<file path="config.mk">
export PLATFORM = ihp-sg13g2
export DESIGN_NAME = mem_stage_lsu
export DESIGN_NICKNAME = d
export VERILOG_FILES = /design/src/rtl/mem_stage_lsu.sv
export SDC_FILE = /design/constraint.sdc
export NUM_CORES = 1
export LEC_CHECK = 0
export ABC_AREA = 1
export BUFFER_PORTS_ARGS = -buffer_cell sg13g2_buf_2
export CELL_PAD_IN_SITES_DETAIL_PLACEMENT = 1
export CELL_PAD_IN_SITES_GLOBAL_PLACEMENT = 1
export CORE_UTILIZATION = 40
export DETAILED_ROUTE_END_ITERATION = 7
export PLACE_DENSITY = 0.84
export SYNTH_ARGS = -nofsm -noshare
export SYNTH_HDL_FRONTEND = slang
export SYNTH_SLANG_ARGS = --single-unit
</file>
<file path="constraint.sdc">
create_clock -name clk -period 1.3 [get_ports clk]
set_input_delay 0.26 -clock clk [delete_from_list [all_inputs] [get_ports clk]]
set_output_delay 0.26 -clock clk [all_outputs]
set_load 0.01 [all_outputs]
</file>
<file path="src/rtl/mem_stage_lsu.sv">
// Memory-stage load/store unit: turns EX/MEM control into a req/ack bus transaction,
// stalls the pipeline while it is outstanding and formats the returned load data.
module mem_stage_lsu #(
  parameter int TIMEOUT_CYCLES = 255
) (
  input  logic        clk,
  input  logic        reset,
  input  logic        MEM_MemRead,
  input  logic        MEM_MemWrite,
  input  logic [2:0]  MEM_funct3,
  input  logic [31:0] MEM_ALU_Result,
  input  logic [31:0] MEM_Read_data_2,
  output logic        dbus_req,
  output logic        dbus_we,
  output logic [31:0] dbus_addr,
  output logic [31:0] dbus_wdata,
  output logic [3:0]  dbus_be,
  input  logic        dbus_ack,
  input  logic [31:0] dbus_rdata,
  output logic        mem_stall,
  output logic [31:0] MEM_Load_data,
  output logic        MEM_fault
);

  typedef enum logic [1:0] {IDLE, WAIT, DONE} state_t;

  localparam logic [7:0] TIMEOUT_LIMIT = 8'(TIMEOUT_CYCLES);

  state_t      state;
  logic [7:0]  count;
  logic        timed_out;
  logic [2:0]  acc_funct3;
  logic [1:0]  acc_lane;
  logic        acc_load;

  logic        access;
  logic        is_store;
  logic        legal;
  logic        misaligned;
  logic        start;
  logic        reject;
  logic [31:0] st_wdata;
  logic [3:0]  st_be;

  // A simultaneous read+write is treated as a store.
  always_comb begin
    access     = MEM_MemRead | MEM_MemWrite;
    is_store   = MEM_MemWrite;
    legal      = 1'b0;
    misaligned = 1'b0;
    case (MEM_funct3)
      3'b000, 3'b001, 3'b010: legal = 1'b1;
      3'b100, 3'b101:         legal = ~is_store;
      default:                legal = 1'b0;
    endcase
    if (MEM_funct3[1:0] == 2'b01 && MEM_ALU_Result[0])
      misaligned = 1'b1;
    if (MEM_funct3[1:0] == 2'b10 && MEM_ALU_Result[1:0] != 2'b00)
      misaligned = 1'b1;
    start  = (state == IDLE) && access && legal && !misaligned;
    reject = (state == IDLE) && access && !(legal && !misaligned);
  end

  always_comb begin
    st_wdata = 32'h0;
    st_be    = 4'b0000;
    case (MEM_funct3[1:0])
      2'b00: begin
        st_wdata = {4{MEM_Read_data_2[7:0]}};
        st_be    = 4'b0001 << MEM_ALU_Result[1:0];
      end
      2'b01: begin
        st_wdata = {2{MEM_Read_data_2[15:0]}};
        st_be    = MEM_ALU_Result[1] ? 4'b1100 : 4'b0011;
      end
      default: begin
        st_wdata = MEM_Read_data_2;
        st_be    = 4'b1111;
      end
    endcase
  end

  function automatic logic [31:0] format_load(input logic [31:0] rdata,
                                              input logic [2:0]  funct3,
                                              input logic [1:0]  lane);
    logic [7:0]  b;
    logic [15:0] h;
    b = rdata[8*lane +: 8];
    h = lane[1] ? rdata[31:16] : rdata[15:0];
    case (funct3)
      3'b000:  format_load = {{24{b[7]}}, b};
      3'b100:  format_load = {24'h0, b};
      3'b001:  format_load = {{16{h[15]}}, h};
      3'b101:  format_load = {16'h0, h};
      default: format_load = rdata;
    endcase
  endfunction

  assign mem_stall = start || (state == WAIT);
  assign MEM_fault = reject || (state == DONE && timed_out);

  always_ff @(posedge clk) begin
    if (reset) begin
      state         <= IDLE;
      count         <= 8'h0;
      timed_out     <= 1'b0;
      acc_funct3    <= 3'b000;
      acc_lane      <= 2'b00;
      acc_load      <= 1'b0;
      dbus_req      <= 1'b0;
      dbus_we       <= 1'b0;
      dbus_addr     <= 32'h0;
      dbus_wdata    <= 32'h0;
      dbus_be       <= 4'b0000;
      MEM_Load_data <= 32'h0;
    end else begin
      case (state)
        IDLE: begin
          count     <= 8'h0;
          timed_out <= 1'b0;
          if (start) begin
            dbus_req   <= 1'b1;
            dbus_we    <= is_store;
            dbus_addr  <= {MEM_ALU_Result[31:2], 2'b00};
            dbus_wdata <= is_store ? st_wdata : 32'h0;
            dbus_be    <= is_store ? st_be : 4'b0000;
            acc_funct3 <= MEM_funct3;
            acc_lane   <= MEM_ALU_Result[1:0];
            acc_load   <= ~is_store;
            state      <= WAIT;
          end
        end
        WAIT: begin
          count <= count + 8'd1;
          if (dbus_ack) begin
            dbus_req <= 1'b0;
            dbus_we  <= 1'b0;
            if (acc_load)
              MEM_Load_data <= format_load(dbus_rdata, acc_funct3, acc_lane);
            state <= DONE;
          end else if (count + 8'd1 == TIMEOUT_LIMIT) begin
            // Abort: a timed-out load returns zero rather than stale data.
            dbus_req  <= 1'b0;
            dbus_we   <= 1'b0;
            timed_out <= 1'b1;
            if (acc_load)
              MEM_Load_data <= 32'h0;
            state <= DONE;
          end
        end
        DONE: begin
          timed_out <= 1'b0;
          state     <= IDLE;
        end
        default: state <= IDLE;
      endcase
    end
  end

endmodule

</file>
==> tab_implementation.tex, run 1 <==
\begin{tabular}{lr}
\hline
Metric & Value \\
\hline
\multicolumn{2}{l}{\textbf{Global route}} \\
\quad Number of antenna violations at the first check in global routing & 0 \\
\quad Largest net degree at the start of global routing & 17 \\
\quad Vias in the first global route & 6674 \\
\quad Overall track demand over capacity in global routing & 0.104 \\
\quad Wire length of the first global-routing pass & 46900 µm \\
\quad Congestion Overflow GR & 0 \\
\multicolumn{2}{l}{\textbf{Yosys}} \\
\quad Summed instance area of the synthesized netlist & 0.0109 mm² \\
\quad Post-synthesis register bit count & 117 \\
\quad Top-area cell type share of the netlist area & 0.527 \\
\quad Number of distinct library cells after synthesis & 27 \\
\quad Post-Synthesis Mean Instance Area & 15.2 µm² \\
\quad Dominant register cell in the synthesized netlist & dfrbpq\_1 \\
\quad Library cell occupying the most area in the post-synthesis netlist & dfrbpq\_1 \\
\quad Share of the yosys chip area belonging to registers & 0.527 \\
\quad Yosys warning total & 1 \\
\quad Cells after Synth & 716 \\
\quad Synth top area cells & dfrbpq\_1, nand2\_1, a21oi\_1, o21ai\_1, a22oi\_1 \\
\multicolumn{2}{l}{\textbf{Power and ir drop}} \\
\quad Part of the power in registers & 0.449 \\
\quad Comb power frac & 0.094 \\
\quad Largest voltage drop on the vdd net & 9390 µV \\
\quad Power Density & 698 mW/mm² \\
\quad Leakage power total & 0.637 µW \\
\quad Cell Int Power & 9200 µW \\
\quad Power Total & 11400 µW \\
\quad NetSw & 2180 µW \\
\quad Share of total power consumed by net switching & 0.192 \\
\quad Power share of the clock group & 0.456 \\
\multicolumn{2}{l}{\textbf{Die}} \\
\quad Top-level port count & 208 \\
\quad Number of rows in the core area & 43 \\
\quad Die Outline Area & 0.0400 mm² \\
\quad Initial core utilization & 0.406 \\
\quad Taps Inserted & 0 \\
\quad Vertical die dimension & 200 µm \\
\quad Core area & 0.0268 mm² \\
\quad Floorplan die width & 200 µm \\
\multicolumn{2}{l}{\textbf{Finish}} \\
\quad Most common library cell in the layout ignoring fill and taps & buf\_2 \\
\quad Share of the core filled with cells & 0.610 \\
\quad Antenna diode instance count & 0 \\
\quad Share of layout cells above drive strength 1 & 0.298 \\
\quad Area growth from synthesis to layout & 50.0\% \\
\quad Top library cells by usage in the layout, fill and taps aside & buf\_2, nand2\_1, tiehi \\
\quad Final-stage net count & 1268 \\
\quad Filler Cells Inserted & 1863 \\
\multicolumn{2}{l}{\textbf{Worst setup path}} \\
\quad Crit Path Category & reg -> out \\
\quad Worst EP arrival & 1.17 ns \\
\quad Type of element launching the critical path & flip-flop \\
\quad Worst EP required & 1.04 ns \\
\quad Critical Path Fanout Max & 2 \\
\quad Kind of capture point of the worst setup path & primary output \\
\multicolumn{2}{l}{\textbf{Run status}} \\
\quad Violations in the final reports & max-fanout violations, negative setup slack \\
\quad Status & complete, but fails checks \\
\multicolumn{2}{l}{\textbf{CTS}} \\
\quad Clock tree from TritonCTS & done \\
\quad Clock root cell & buf\_8 \\
\quad Clock latency of the later-clocked register in the worst-skew pair & 0.38 ns \\
\quad \# hold bufs at CTS & 0 \\
\quad Largest buffer count on any clock path & 3 \\
\quad Total number of clock tree sinks & 117 \\
\quad H-tree depth reported by CTS & 5 \\
\quad Number of clock buffers inserted by TritonCTS & 49 \\
\quad Post-CTS clock slew at the launch and capture registers of the worst setup and hold paths & 0.02 ns \\
\multicolumn{2}{l}{\textbf{Placement}} \\
\quad Routability congestion estimate from global placement & 0.590 \\
\quad Dpl hpwl & 23700 µm \\
\quad Port bufs & 205 \\
\quad Worst setup slack after placement & -0.131 ns \\
\multicolumn{2}{l}{\textbf{Timing}} \\
\quad Total negative slack for setup checks & -0.645 ns \\
\quad Hold Violations, Final & 0 \\
\quad Worst-case headroom to the max-slew limit & 0.881 \\
\quad Number of setup violations in the final report & 26 \\
\quad Achievable Freq & 700 MHz \\
\quad Worst-Margin Slew & 0.298 ns \\
\quad Maximum clock skew at final layout & 0.0133 ns \\
\quad Setup repair after global routing missed its margin & true \\
\quad Setup ws final & -0.128 ns \\
\quad Pins over their slew limit & 0 \\
\quad Max-fanout violation count & 1 \\
\quad Post-route clock period utilization & 1.10 \\
\quad Final critical delay including setup and external delays & 1.43 ns \\
\multicolumn{2}{l}{\textbf{Drt}} \\
\quad Routed WL per cell & 28.9 µm \\
\quad Detailed Routing Iterations Pass 1 & 4 \\
\quad Total via count after detailed routing & 6506 \\
\quad DR DRC count & 0 \\
\quad Initial drt markers & 327 \\
\quad Antenna violation net count after detailed routing & 0 \\
\quad Via-to-Cell Ratio & 5.55 \\
\quad Total wire length & 33900 µm \\
\multicolumn{2}{l}{\textbf{Run}} \\
\quad Reported max-cap violation count & 0 \\
\multicolumn{2}{l}{\textbf{Hold path}} \\
\quad Hold/Removal Path Class & in -> reg \\
\hline
\end{tabular}
-- area by class of cell --
| type | count | area (µm²) | area share |
|---|---|---|---|
| Clock buffer | 49 | 1500 | 0.0922 |
| Sequential cell | 117 | 5740 | 0.352 |
| Tie cell | 119 | 864 | 0.0529 |
| Timing Repair Buffer | 335 | 3420 | 0.210 |
| Multi-Input combinational cell | 476 | 4360 | 0.267 |
| Inverter | 66 | 363 | 0.0222 |
| Clock inverter | 11 | 59.9 | 0.00367 |
-- final timing paths --
path / from / endpoint / slack [ns] / cells after the start
setup / recovery: state[0] / mem_stall / -0.13 / 7
setup reg to reg: state[0] / dbus_wdata[1] / -0.06 / 12
hold / removal: MEM_ALU_Result[31] / dbus_addr[31] / 0.09 / 3
hold reg to reg: dbus_addr[15] / dbus_addr[15] / 0.29 / 2
-- sequential cells by signal, summed over array words and instances, names as in the netlist, 2 cells and up --
| name | count |
|---|---|
| state | 2 |
| MEM_Load_data | 32 |
| count | 8 |
| acc_funct3 | 3 |
| dbus_wdata | 32 |
| dbus_addr | 30 |
| acc_lane | 2 |
| dbus_be | 4 |
-- timing repair --
item                                   4_1_cts  5_1_grt
cloned                                       0        0
gates resized for setup                     18       83
setup buffers                               21       21
pin swaps                                    5       25
setup endpoints to repair                   26      109
endpoints found under the hold margin        0        0
-- per-layer routing --
metal   GRT usage  up-vias  routed length (µm)
Metal1          -     3277                   -
Metal2      0.277     3055               19300
Metal3      0.150      172               13300
Metal4   0.000664        2                1260
Metal5          0        -                   4
-- logic make-up (layout without fill, tap and decap cells) --
family,after synthesis,after routing,synth area share
other cells,2,119,0.00133
buf+inv,121,461,0.0817
compound gates,196,196,0.173
simple gates,266,266,0.194
mux,13,13,0.0217
xor+xnor,1,1,0.00133
flops,117,117,0.527
-- worst max-delay path, stage by stage (launching register included) --
cell and delay (ns):
dfrbpq_2 0.18, nor2_2 0.08, o21ai_1 0.07, inv_1 0.04, nand3_1 0.12, buf_2 0.13
a21oi_2 0.07, buf_2 0.11
-- stage by stage --
| stage | hold slack [ns] | instances | cell area [µm²] |
|---|---|---|---|
| 5_1_grt | 0.0475 | 1173 | 16300 |
| 6_report | 0.0902 | 1173 | 16300 |
| 4_1_cts | 0.0693 | 1162 | 15700 |
| 3_3_place_gp | 0.273 | 1083 | 13900 |
| 3_5_place_dp | 0.277 | 1083 | 13900 |
| 2_1_floorplan | 0.274 | 833 | 11700 |
-- power groups by stage --
stage          registers, µW  logic (µW)  clock network [µW]
3_5_place_dp            5150         905                   0
6_report                5120        1080                5190
4_1_cts                 5110         933                5190
2_1_floorplan           5160         465                   0
5_1_grt                 5120        1170                5420
3_3_place_gp            5140         882                   0
-- cells in the mapped netlist, drive strengths merged (2+ instances only) --
cell	n
a21oi	91
a221oi	5
a22oi	41
and2	2
and3	4
buf	55
dfrbpq	117
inv	66
mux2	13
nand2	138
nand2b	10
nand3	39
nor2	56
nor2b	4
nor3	12
o21ai	59
Power figures use the tool's default switching activity.
==> run 2: changes to the inputs <==
==> config.mk (replaced) <==
export PLATFORM = ihp-sg13g2
export DESIGN_NAME = mem_stage_lsu
export DESIGN_NICKNAME = d
export VERILOG_FILES = /design/src/rtl/mem_stage_lsu.sv
export SDC_FILE = /design/constraint.sdc
export NUM_CORES = 1
export LEC_CHECK = 0
export ABC_AREA = 1
export BUFFER_PORTS_ARGS = -buffer_cell sg13g2_buf_2
export CORE_UTILIZATION = 50
export DETAILED_ROUTE_END_ITERATION = 7
export MAX_ROUTING_LAYER = Metal4
export PLACE_DENSITY = 0.81
export SYNTH_ARGS = -nofsm -noshare
export SYNTH_HDL_FRONTEND = slang
export SYNTH_SLANG_ARGS = --single-unit
==> tab_implementation.tex, run 2 (synthesis gave the netlist of run 1 again) <==
\begin{tabular}{lr}
\hline
Metric & Value \\
\hline
\multicolumn{2}{l}{\textbf{Run status}} \\
\quad Status & complete, but fails checks \\
\quad Violations in the final reports & max-fanout violations, negative setup slack \\
\multicolumn{2}{l}{\textbf{Power and ir drop}} \\
\quad Leakage power total & 0.449 µW (-30\%) \\
\quad Largest voltage drop on the vdd net & 8260 µV (-12\%) \\
\quad Power Total & 11100 µW (-2.1\%) \\
\quad Power Density & 706 mW/mm² (+1.2\%) \\
\multicolumn{2}{l}{\textbf{Drt}} \\
\quad Metal3 wire length & 11500 µm (-13\%) \\
\quad Routed WL per cell & 23.8 µm (-18\%) \\
\quad Detailed Routing Iterations Pass 1 & 5 (+1) \\
\quad Total wire length & 27600 µm (-19\%) \\
\quad Total via count after detailed routing & 6308 (-3.0\%) \\
\quad DR WL Metal4 & 1600 µm (+27\%) \\
\quad Initial drt markers & 441 (+35\%) \\
\quad Metal2 wire length & 14500 µm (-25\%) \\
\quad Via-to-Cell Ratio & 5.43 (-2.1\%) \\
\quad Antenna violation net count after detailed routing & 0 (unchanged) \\
\quad DR DRC count & 0 (unchanged) \\
\multicolumn{2}{l}{\textbf{Die}} \\
\quad Top-level port count & 208 (unchanged) \\
\quad Floorplan die width & 182 µm (-8.7\%) \\
\quad Die Outline Area & 0.0333 mm² (-17\%) \\
\quad Vertical die dimension & 182 µm (-8.7\%) \\
\quad Initial core utilization & 0.516 (+0.109) \\
\quad Core area & 0.0211 mm² (-21\%) \\
\quad Taps Inserted & 0 (unchanged) \\
\quad Number of rows in the core area & 38 (-12\%) \\
\multicolumn{2}{l}{\textbf{CTS}} \\
\quad Total number of clock tree sinks & 117 (unchanged) \\
\quad Clock root cell & buf\_8 \\
\quad Clock tree from TritonCTS & done \\
\quad H-tree depth reported by CTS & 5 (unchanged) \\
\quad Largest buffer count on any clock path & 3 (unchanged) \\
\quad Clock latency of the later-clocked register in the worst-skew pair & 0.37 ns (about the same) \\
\quad Number of clock buffers inserted by TritonCTS & 49 (unchanged) \\
\quad Post-CTS clock slew at the launch and capture registers of the worst setup and hold paths & 0.02 ns (about the same) \\
\quad \# hold bufs at CTS & 0 (unchanged) \\
\multicolumn{2}{l}{\textbf{Worst setup path}} \\
\quad CP dominant cell by count & buf\_2 \\
\quad Start point of the critical path & state[1] \\
\quad Kind of capture point of the worst setup path & primary output \\
\quad List of cells traversed by the critical path & nor2\_2 -> o21ai\_1 -> inv\_1 -> nand3\_1 -> buf\_2 -> a21oi\_2 -> buf\_2 \\
\quad Crit Path Category & reg -> out \\
\quad Type of element launching the critical path & flip-flop \\
\quad Critical Path Fanout Max & 2 (unchanged) \\
\quad Worst EP arrival & 1.17 ns (about the same) \\
\quad Critical register-to-register path startpoint & state[1] \\
\quad Max incr delay on CP & 0.18 ns (about the same) \\
\quad Cell with the biggest individual delay on the critical path & dfrbpq\_2 \\
\quad Worst EP required & 1.04 ns (about the same) \\
\multicolumn{2}{l}{\textbf{Finish}} \\
\quad Total non-filler cell area in the finished layout & 0.0158 mm² (-3.3\%) \\
\quad Most common library cell in the layout ignoring fill and taps & buf\_2 \\
\quad Multi-input logic area & 0.00426 mm² (-2.3\%) \\
\quad Area growth from synthesis to layout & 45.1\% \\
\quad Registers with the most flip-flops & MEM\_Load\_data: 32 flops, dbus\_wdata: 32 flops, dbus\_addr: 30 flops \\
\quad Filler Cells Inserted & 954 (-49\%) \\
\quad Antenna diode instance count & 0 (unchanged) \\
\quad Share of the core filled with cells & 0.748 (+0.138) \\
\quad Layout Cells excl Fill & 1162 (-0.94\%) \\
\quad Share of layout cells above drive strength 1 & 0.269 (-0.0299) \\
\quad Sequential cell area & 0.00574 mm² (about the same) \\
\quad Top library cells by usage in the layout, fill and taps aside & buf\_2, nand2\_1, tiehi \\
\quad Final-stage net count & 1257 (-0.87\%) \\
\multicolumn{2}{l}{\textbf{Placement}} \\
\quad Placed cells & 1084 (+0.092\%) \\
\quad Routability congestion estimate from global placement & 0.758 (+29\%) \\
\quad Port bufs & 205 (unchanged) \\
\quad Placed Area & 0.0140 mm² (+0.40\%) \\
\quad Dpl hpwl & 21000 µm (-11\%) \\
\multicolumn{2}{l}{\textbf{Timing}} \\
\quad Setup repair after global routing missed its margin & true \\
\quad Maximum clock skew at final layout & 0.00993 ns (-0.00338 ns) \\
\quad Worst-case headroom to the max-slew limit & 0.891 (+0.00986) \\
\quad Achievable Freq & 701 MHz (+0.14\%) \\
\quad Final critical delay including setup and external delays & 1.43 ns (-0.00201 ns) \\
\quad Max-fanout violation count & 1 (unchanged) \\
\quad Number of setup violations in the final report & 1 (-96\%) \\
\quad Hold Violations, Final & 0 (unchanged) \\
\quad Setup ws final & -0.126 ns (+0.00201 ns) \\
\quad Worst-Margin Slew & 0.273 ns (-0.0247 ns) \\
\quad Worst hold margin & 0.104 ns (+0.0135 ns) \\
\quad Post-route clock period utilization & 1.10 (-0.00155) \\
\quad Pins over their slew limit & 0 (unchanged) \\
\multicolumn{2}{l}{\textbf{Hold path}} \\
\quad Startpoint of the lowest-slack hold path & MEM\_ALU\_Result[27] \\
\quad Hold/Removal Path Class & in -> reg \\
\multicolumn{2}{l}{\textbf{Global route}} \\
\quad Overall track demand over capacity in global routing & 0.151 (+0.0472) \\
\quad Congestion Overflow GR & 0 (unchanged) \\
\quad Vias in the first global route & 6301 (-5.6\%) \\
\quad Number of antenna violations at the first check in global routing & 0 (unchanged) \\
\quad Wire length of the first global-routing pass & 41500 µm (-12\%) \\
\quad Largest net degree at the start of global routing & 17 (unchanged) \\
\multicolumn{2}{l}{\textbf{Run}} \\
\quad Reported max-cap violation count & 0 (unchanged) \\
\hline
\end{tabular}
==> run 2: power by group <==
group	total, µW	switching (µW)	internal, µW
clock	5100	1440	3660
sequential	5110	49.6	5060
combinational	927	531	396
total	11100	2020	9120
==> run 2: worst max-delay path: cells and delay by family, from the launching register on <==
family	cells	cell delay (ns)
AO/OA/AOI/OAI	2	0.16
buffers and inverters	3	0.28
flip-flops	1	0.18
AND/OR/NAND/NOR	2	0.19
==> run 2: metal layers <==
layer	up-vias	track usage	part of all wire
Metal2	2816	0.281	0.52
Metal5	-	-	0
Metal1	3253	-	-
Metal4	0	0.00716	0.058
Metal3	239	0.161	0.42
==> run 2: area by class of cell <==
class,count,share of cell area
clock buffer,49,0.0953
clock inverter,11,0.00379
inverter,66,0.0230
multi-input combinational,476,0.270
sequential,117,0.364
tie,119,0.0547
timing repair buffer,324,0.189
==> run 2: worst paths after layout <==
path | endpoint | slack (ns) | depth (start not counted)
hold reg to reg | dbus_addr[14] | 0.28 | 2
hold / removal | dbus_addr[27] | 0.10 | 3
setup reg to reg | dbus_addr[11] | 0.03 | 10
setup / recovery | mem_stall | -0.13 | 7
==> run 2: stage by stage <==
stage          setup slack, ns  setup TNS, ns
6_report                -0.126         -0.126
5_1_grt                 -0.228          -2.60
4_1_cts                 -0.129         -0.129
3_5_place_dp           -0.0696          -2.19
3_3_place_gp          -0.00111       -0.00111
2_1_floorplan            0.141              0
==> run 2: repair_timing <==
| item | in CTS | in global routing |
|---|---|---|
| gates resized for setup | 4 | 20 |
| setup buffers | 6 | 15 |
| endpoints found under the setup margin | 14 | 103 |
| pin swaps | 2 | 10 |
| hold endpoints to repair | 0 | 0 |
==> run 3: changes to the inputs <==
--- a/config.mk
+++ b/config.mk
@@ -5,12 +5,11 @@
 export SDC_FILE = /design/constraint.sdc
 export NUM_CORES = 1
 export LEC_CHECK = 0
-export ABC_AREA = 1
 export BUFFER_PORTS_ARGS = -buffer_cell sg13g2_buf_2
 export CORE_UTILIZATION = 50
 export DETAILED_ROUTE_END_ITERATION = 7
 export MAX_ROUTING_LAYER = Metal4
-export PLACE_DENSITY = 0.81
+export PLACE_DENSITY = 0.8
 export SYNTH_ARGS = -nofsm -noshare
 export SYNTH_HDL_FRONTEND = slang
 export SYNTH_SLANG_ARGS = --single-unit
==> tab_implementation.tex, run 3 <==
\begin{tabular}{lr}
\hline
Metric & Value \\
\hline
\multicolumn{2}{l}{\textbf{Finish}} \\
\quad Antenna diode instance count & 0 (unchanged) \\
\quad Layout Cells excl Fill & 1144 (-1.5\%) \\
\quad Share of layout cells above drive strength 1 & 0.267 (-0.00189) \\
\quad Top library cells by usage in the layout, fill and taps aside & buf\_2, tiehi, dfrbpq\_1 \\
\quad Registers with the most flip-flops & MEM\_Load\_data: 32 flops, dbus\_wdata: 32 flops, dbus\_addr: 30 flops \\
\quad Filler Cells Inserted & 1117 (+17\%) \\
\quad Most common library cell in the layout ignoring fill and taps & buf\_2 \\
\quad Final-stage net count & 1239 (-1.4\%) \\
\quad Area growth from synthesis to layout & 39.0\% \\
\quad Total non-filler cell area in the finished layout & 0.0167 mm² (+5.6\%) \\
\multicolumn{2}{l}{\textbf{Timing}} \\
\quad Maximum clock skew at final layout & 0.0120 ns (+0.00211 ns) \\
\quad Pins over their slew limit & 0 (unchanged) \\
\quad Post-route clock period utilization & 0.984 (-0.113) \\
\quad Worst hold margin & 0.0739 ns (-0.0299 ns) \\
\quad Hold Violations, Final & 0 (unchanged) \\
\quad Number of setup violations in the final report & 0 (-1) \\
\quad Final critical delay including setup and external delays & 1.28 ns (-0.147 ns) \\
\quad Setup repair after global routing missed its margin & true \\
\quad Worst-Margin Slew & 0.416 ns (+0.143 ns) \\
\quad Achievable Freq & 782 MHz (+11\%) \\
\quad Max-fanout violation count & 1 (unchanged) \\
\quad Worst-case headroom to the max-slew limit & 0.834 (-0.0569) \\
\multicolumn{2}{l}{\textbf{Die}} \\
\quad Die Outline Area & 0.0361 mm² (+8.3\%) \\
\quad Top-level port count & 208 (unchanged) \\
\quad Number of rows in the core area & 40 (+5.3\%) \\
\quad Initial core utilization & 0.513 (-0.00229) \\
\quad Floorplan die width & 190 µm (+4.0\%) \\
\quad Core area & 0.0234 mm² (+11\%) \\
\quad Taps Inserted & 0 (unchanged) \\
\quad Vertical die dimension & 190 µm (+4.0\%) \\
\multicolumn{2}{l}{\textbf{Worst setup path}} \\
\quad Type of element launching the critical path & primary input \\
\quad Start point of the critical path & MEM\_ALU\_Result[0] \\
\quad Critical path capture point & mem\_stall \\
\quad WP depth & 6 (-1) \\
\quad Critical Path Fanout Max & 4 (+2) \\
\quad Largest delay contributor family on the critical path & compound AO/OA/AOI/OAI gates \\
\quad Worst reg2reg endpoint & dbus\_wdata[2] \\
\quad Crit Path Category & in -> out \\
\quad Kind of capture point of the worst setup path & primary output \\
\quad CP dominant cell by count & buf\_2 \\
\quad Worst EP required & 1.04 ns (about the same) \\
\quad Flop-to-flop setup slack & 0.12 ns (+0.09 ns) \\
\quad Max incr delay on CP & 0.21 ns (+0.03 ns) \\
\quad Critical register-to-register path startpoint & state[1] \\
\quad R2r worst-path depth & 8 (-2) \\
\quad Worst EP arrival & 1.02 ns (-0.15 ns) \\
\quad Cell with the biggest individual delay on the critical path & a221oi\_1 \\
\quad CP bufs+invs & 3 (unchanged) \\
\quad List of cells traversed by the critical path & buf\_2 -> a221oi\_1 -> buf\_2 -> o21ai\_1 -> a21oi\_1 -> buf\_2 \\
\multicolumn{2}{l}{\textbf{Power and ir drop}} \\
\quad Largest voltage drop on the vdd net & 13400 µV (+62\%) \\
\quad Power Density & 674 mW/mm² (-4.5\%) \\
\quad Power Total & 11200 µW (+0.88\%) \\
\quad Leakage power total & 0.535 µW (+19\%) \\
\multicolumn{2}{l}{\textbf{Yosys}} \\
\quad Most common library cells after synthesis & dfrbpq\_1, o21ai\_1, a21oi\_1 \\
\quad Post-synthesis register bit count & 117 (unchanged) \\
\quad Post-Synthesis Mean Instance Area & 16.9 µm² (+11\%) \\
\quad Summed instance area of the synthesized netlist & 0.0120 mm² (+10\%) \\
\quad Number of distinct library cells after synthesis & 34 (+26\%) \\
\quad Library cell occupying the most area in the post-synthesis netlist & dfrbpq\_1 \\
\quad Synth top area cells & dfrbpq\_1, nand3b\_1, o21ai\_1, a21oi\_1, mux2\_1 \\
\quad Share of the yosys chip area belonging to registers & 0.478 (-0.0491) \\
\quad Dominant register cell in the synthesized netlist & dfrbpq\_1 \\
\quad Cells after Synth & 709 (-0.98\%) \\
\quad Top-area cell type share of the netlist area & 0.478 (-0.0491) \\
\quad Yosys warning total & 1 (unchanged) \\
\quad Count leader, synth & dfrbpq\_1 \\
\multicolumn{2}{l}{\textbf{Global route}} \\
\quad Number of antenna violations at the first check in global routing & 0 (unchanged) \\
\quad Wire length of the first global-routing pass & 45800 µm (+11\%) \\
\quad Congestion Overflow GR & 0 (unchanged) \\
\quad Overall track demand over capacity in global routing & 0.153 (+0.00222) \\
\quad Vias in the first global route & 6839 (+8.5\%) \\
\quad Largest net degree at the start of global routing & 17 (unchanged) \\
\multicolumn{2}{l}{\textbf{Placement}} \\
\quad Placed Area & 0.0150 mm² (+7.3\%) \\
\quad Dpl hpwl & 23600 µm (+12\%) \\
\quad Routability congestion estimate from global placement & 0.725 (-4.4\%) \\
\quad Placed cells & 1078 (-0.55\%) \\
\quad Port bufs & 205 (unchanged) \\
\multicolumn{2}{l}{\textbf{Drt}} \\
\quad Initial drt markers & 388 (-12\%) \\
\quad DR DRC count & 0 (unchanged) \\
\quad Total via count after detailed routing & 6555 (+3.9\%) \\
\quad Metal2 wire length & 16300 µm (+12\%) \\
\quad Detailed Routing Iterations Pass 1 & 5 (unchanged) \\
\quad Antenna violation net count after detailed routing & 0 (unchanged) \\
\quad Top Metal Used & Metal4 \\
\quad Metal3 wire length & 12900 µm (+12\%) \\
\quad DR WL Metal4 & 898 µm (-44\%) \\
\quad Via-to-Cell Ratio & 5.73 (+5.6\%) \\
\quad Routed WL per cell & 26.3 µm (+11\%) \\
\quad Total wire length & 30100 µm (+9.0\%) \\
\multicolumn{2}{l}{\textbf{CTS}} \\
\quad \# hold bufs at CTS & 0 (unchanged) \\
\quad Largest buffer count on any clock path & 3 (unchanged) \\
\quad H-tree depth reported by CTS & 5 (unchanged) \\
\quad Clock root cell & buf\_8 \\
\quad Total number of clock tree sinks & 117 (unchanged) \\
\quad Clock latency of the later-clocked register in the worst-skew pair & 0.37 ns (about the same) \\
\quad Post-CTS clock slew at the launch and capture registers of the worst setup and hold paths & 0.02 ns (about the same) \\
\quad Number of clock buffers inserted by TritonCTS & 49 (unchanged) \\
\quad Clock tree from TritonCTS & done \\
\multicolumn{2}{l}{\textbf{Run}} \\
\quad Reported max-cap violation count & 0 (unchanged) \\
\multicolumn{2}{l}{\textbf{Run status}} \\
\quad Status & complete, but fails checks \\
\quad Violations in the final reports & max-fanout violations \\
\multicolumn{2}{l}{\textbf{Hold path}} \\
\quad Hold/Removal Path Class & in -> reg \\
\hline
\end{tabular}
run 3: power breakdown:
part,internal [µW],switching (µW)
registers,5050,54.0
clock network,3660,1430
logic,485,558
run 3: per-layer routing:
metal | global-route usage | vias to the layer above
Metal1 | - | 3411
Metal5 | - | -
Metal2 | 0.283 | 2977
Metal4 | 0.00321 | 0
Metal3 | 0.169 | 167
run 3: stage by stage:
stage                     setup TNS (ns)  setup WS, ns   util
final                                  0        0.0211  0.713
after global routing             -0.0308       -0.0308  0.713
after CTS                              0        0.0129  0.711
after detailed placement          -0.533       -0.0486  0.642
after global placement                 0       0.00680  0.642
after floorplan                        0         0.107      -
run 3: area by class of cell:
cell class	count	area (µm²)	area share
clock inverter	11	59.9	0.00359
multi-input combinational	499	5380	0.323
inverter	9	50.8	0.00305
tie	119	864	0.0518
sequential	117	5740	0.344
timing repair buffer	340	3070	0.184
clock buffer	49	1500	0.0902
run 3: worst reg2reg max path, stage delays in order, from the launching register on:
cell      delay [ns]
dfrbpq_2        0.19
buf_1           0.09
nor2_1          0.11
o21ai_1         0.09
buf_4           0.11
buf_2           0.11
buf_1           0.11
nand3b_1        0.13
a21oi_1         0.10
run 3: how the worst min path moves through the flow:
stage                        from                end  slack (ns)  depth (start not counted)
2_1_floorplan           timed_out          timed_out        0.27                          2
3_3_place_gp    MEM_Load_data[18]  MEM_Load_data[18]        0.28                          2
3_5_place_dp    MEM_Load_data[21]  MEM_Load_data[21]        0.28                          2
4_1_cts        MEM_ALU_Result[12]      dbus_addr[12]        0.06                          3
5_1_grt        MEM_ALU_Result[12]      dbus_addr[12]        0.04                          3
6_report       MEM_ALU_Result[13]      dbus_addr[13]        0.07                          3
run 3: cell families after synthesis:
| group | share of synthesized area |
|---|---|
| compound gates | 0.201 |
| simple gates | 0.188 |
| flops | 0.478 |
| buf+inv | 0.0737 |
| mux | 0.0578 |
| other cells | 0.00121 |
run 3: what timing repair did:
item / CTS / global route
gates cloned: 0 / 0
pin swaps: 0 / 5
gates resized for setup: 9 / 7
setup endpoints to repair: 2 / 14
endpoints found under the hold margin: 0 / 0
setup buffers: 0 / 6
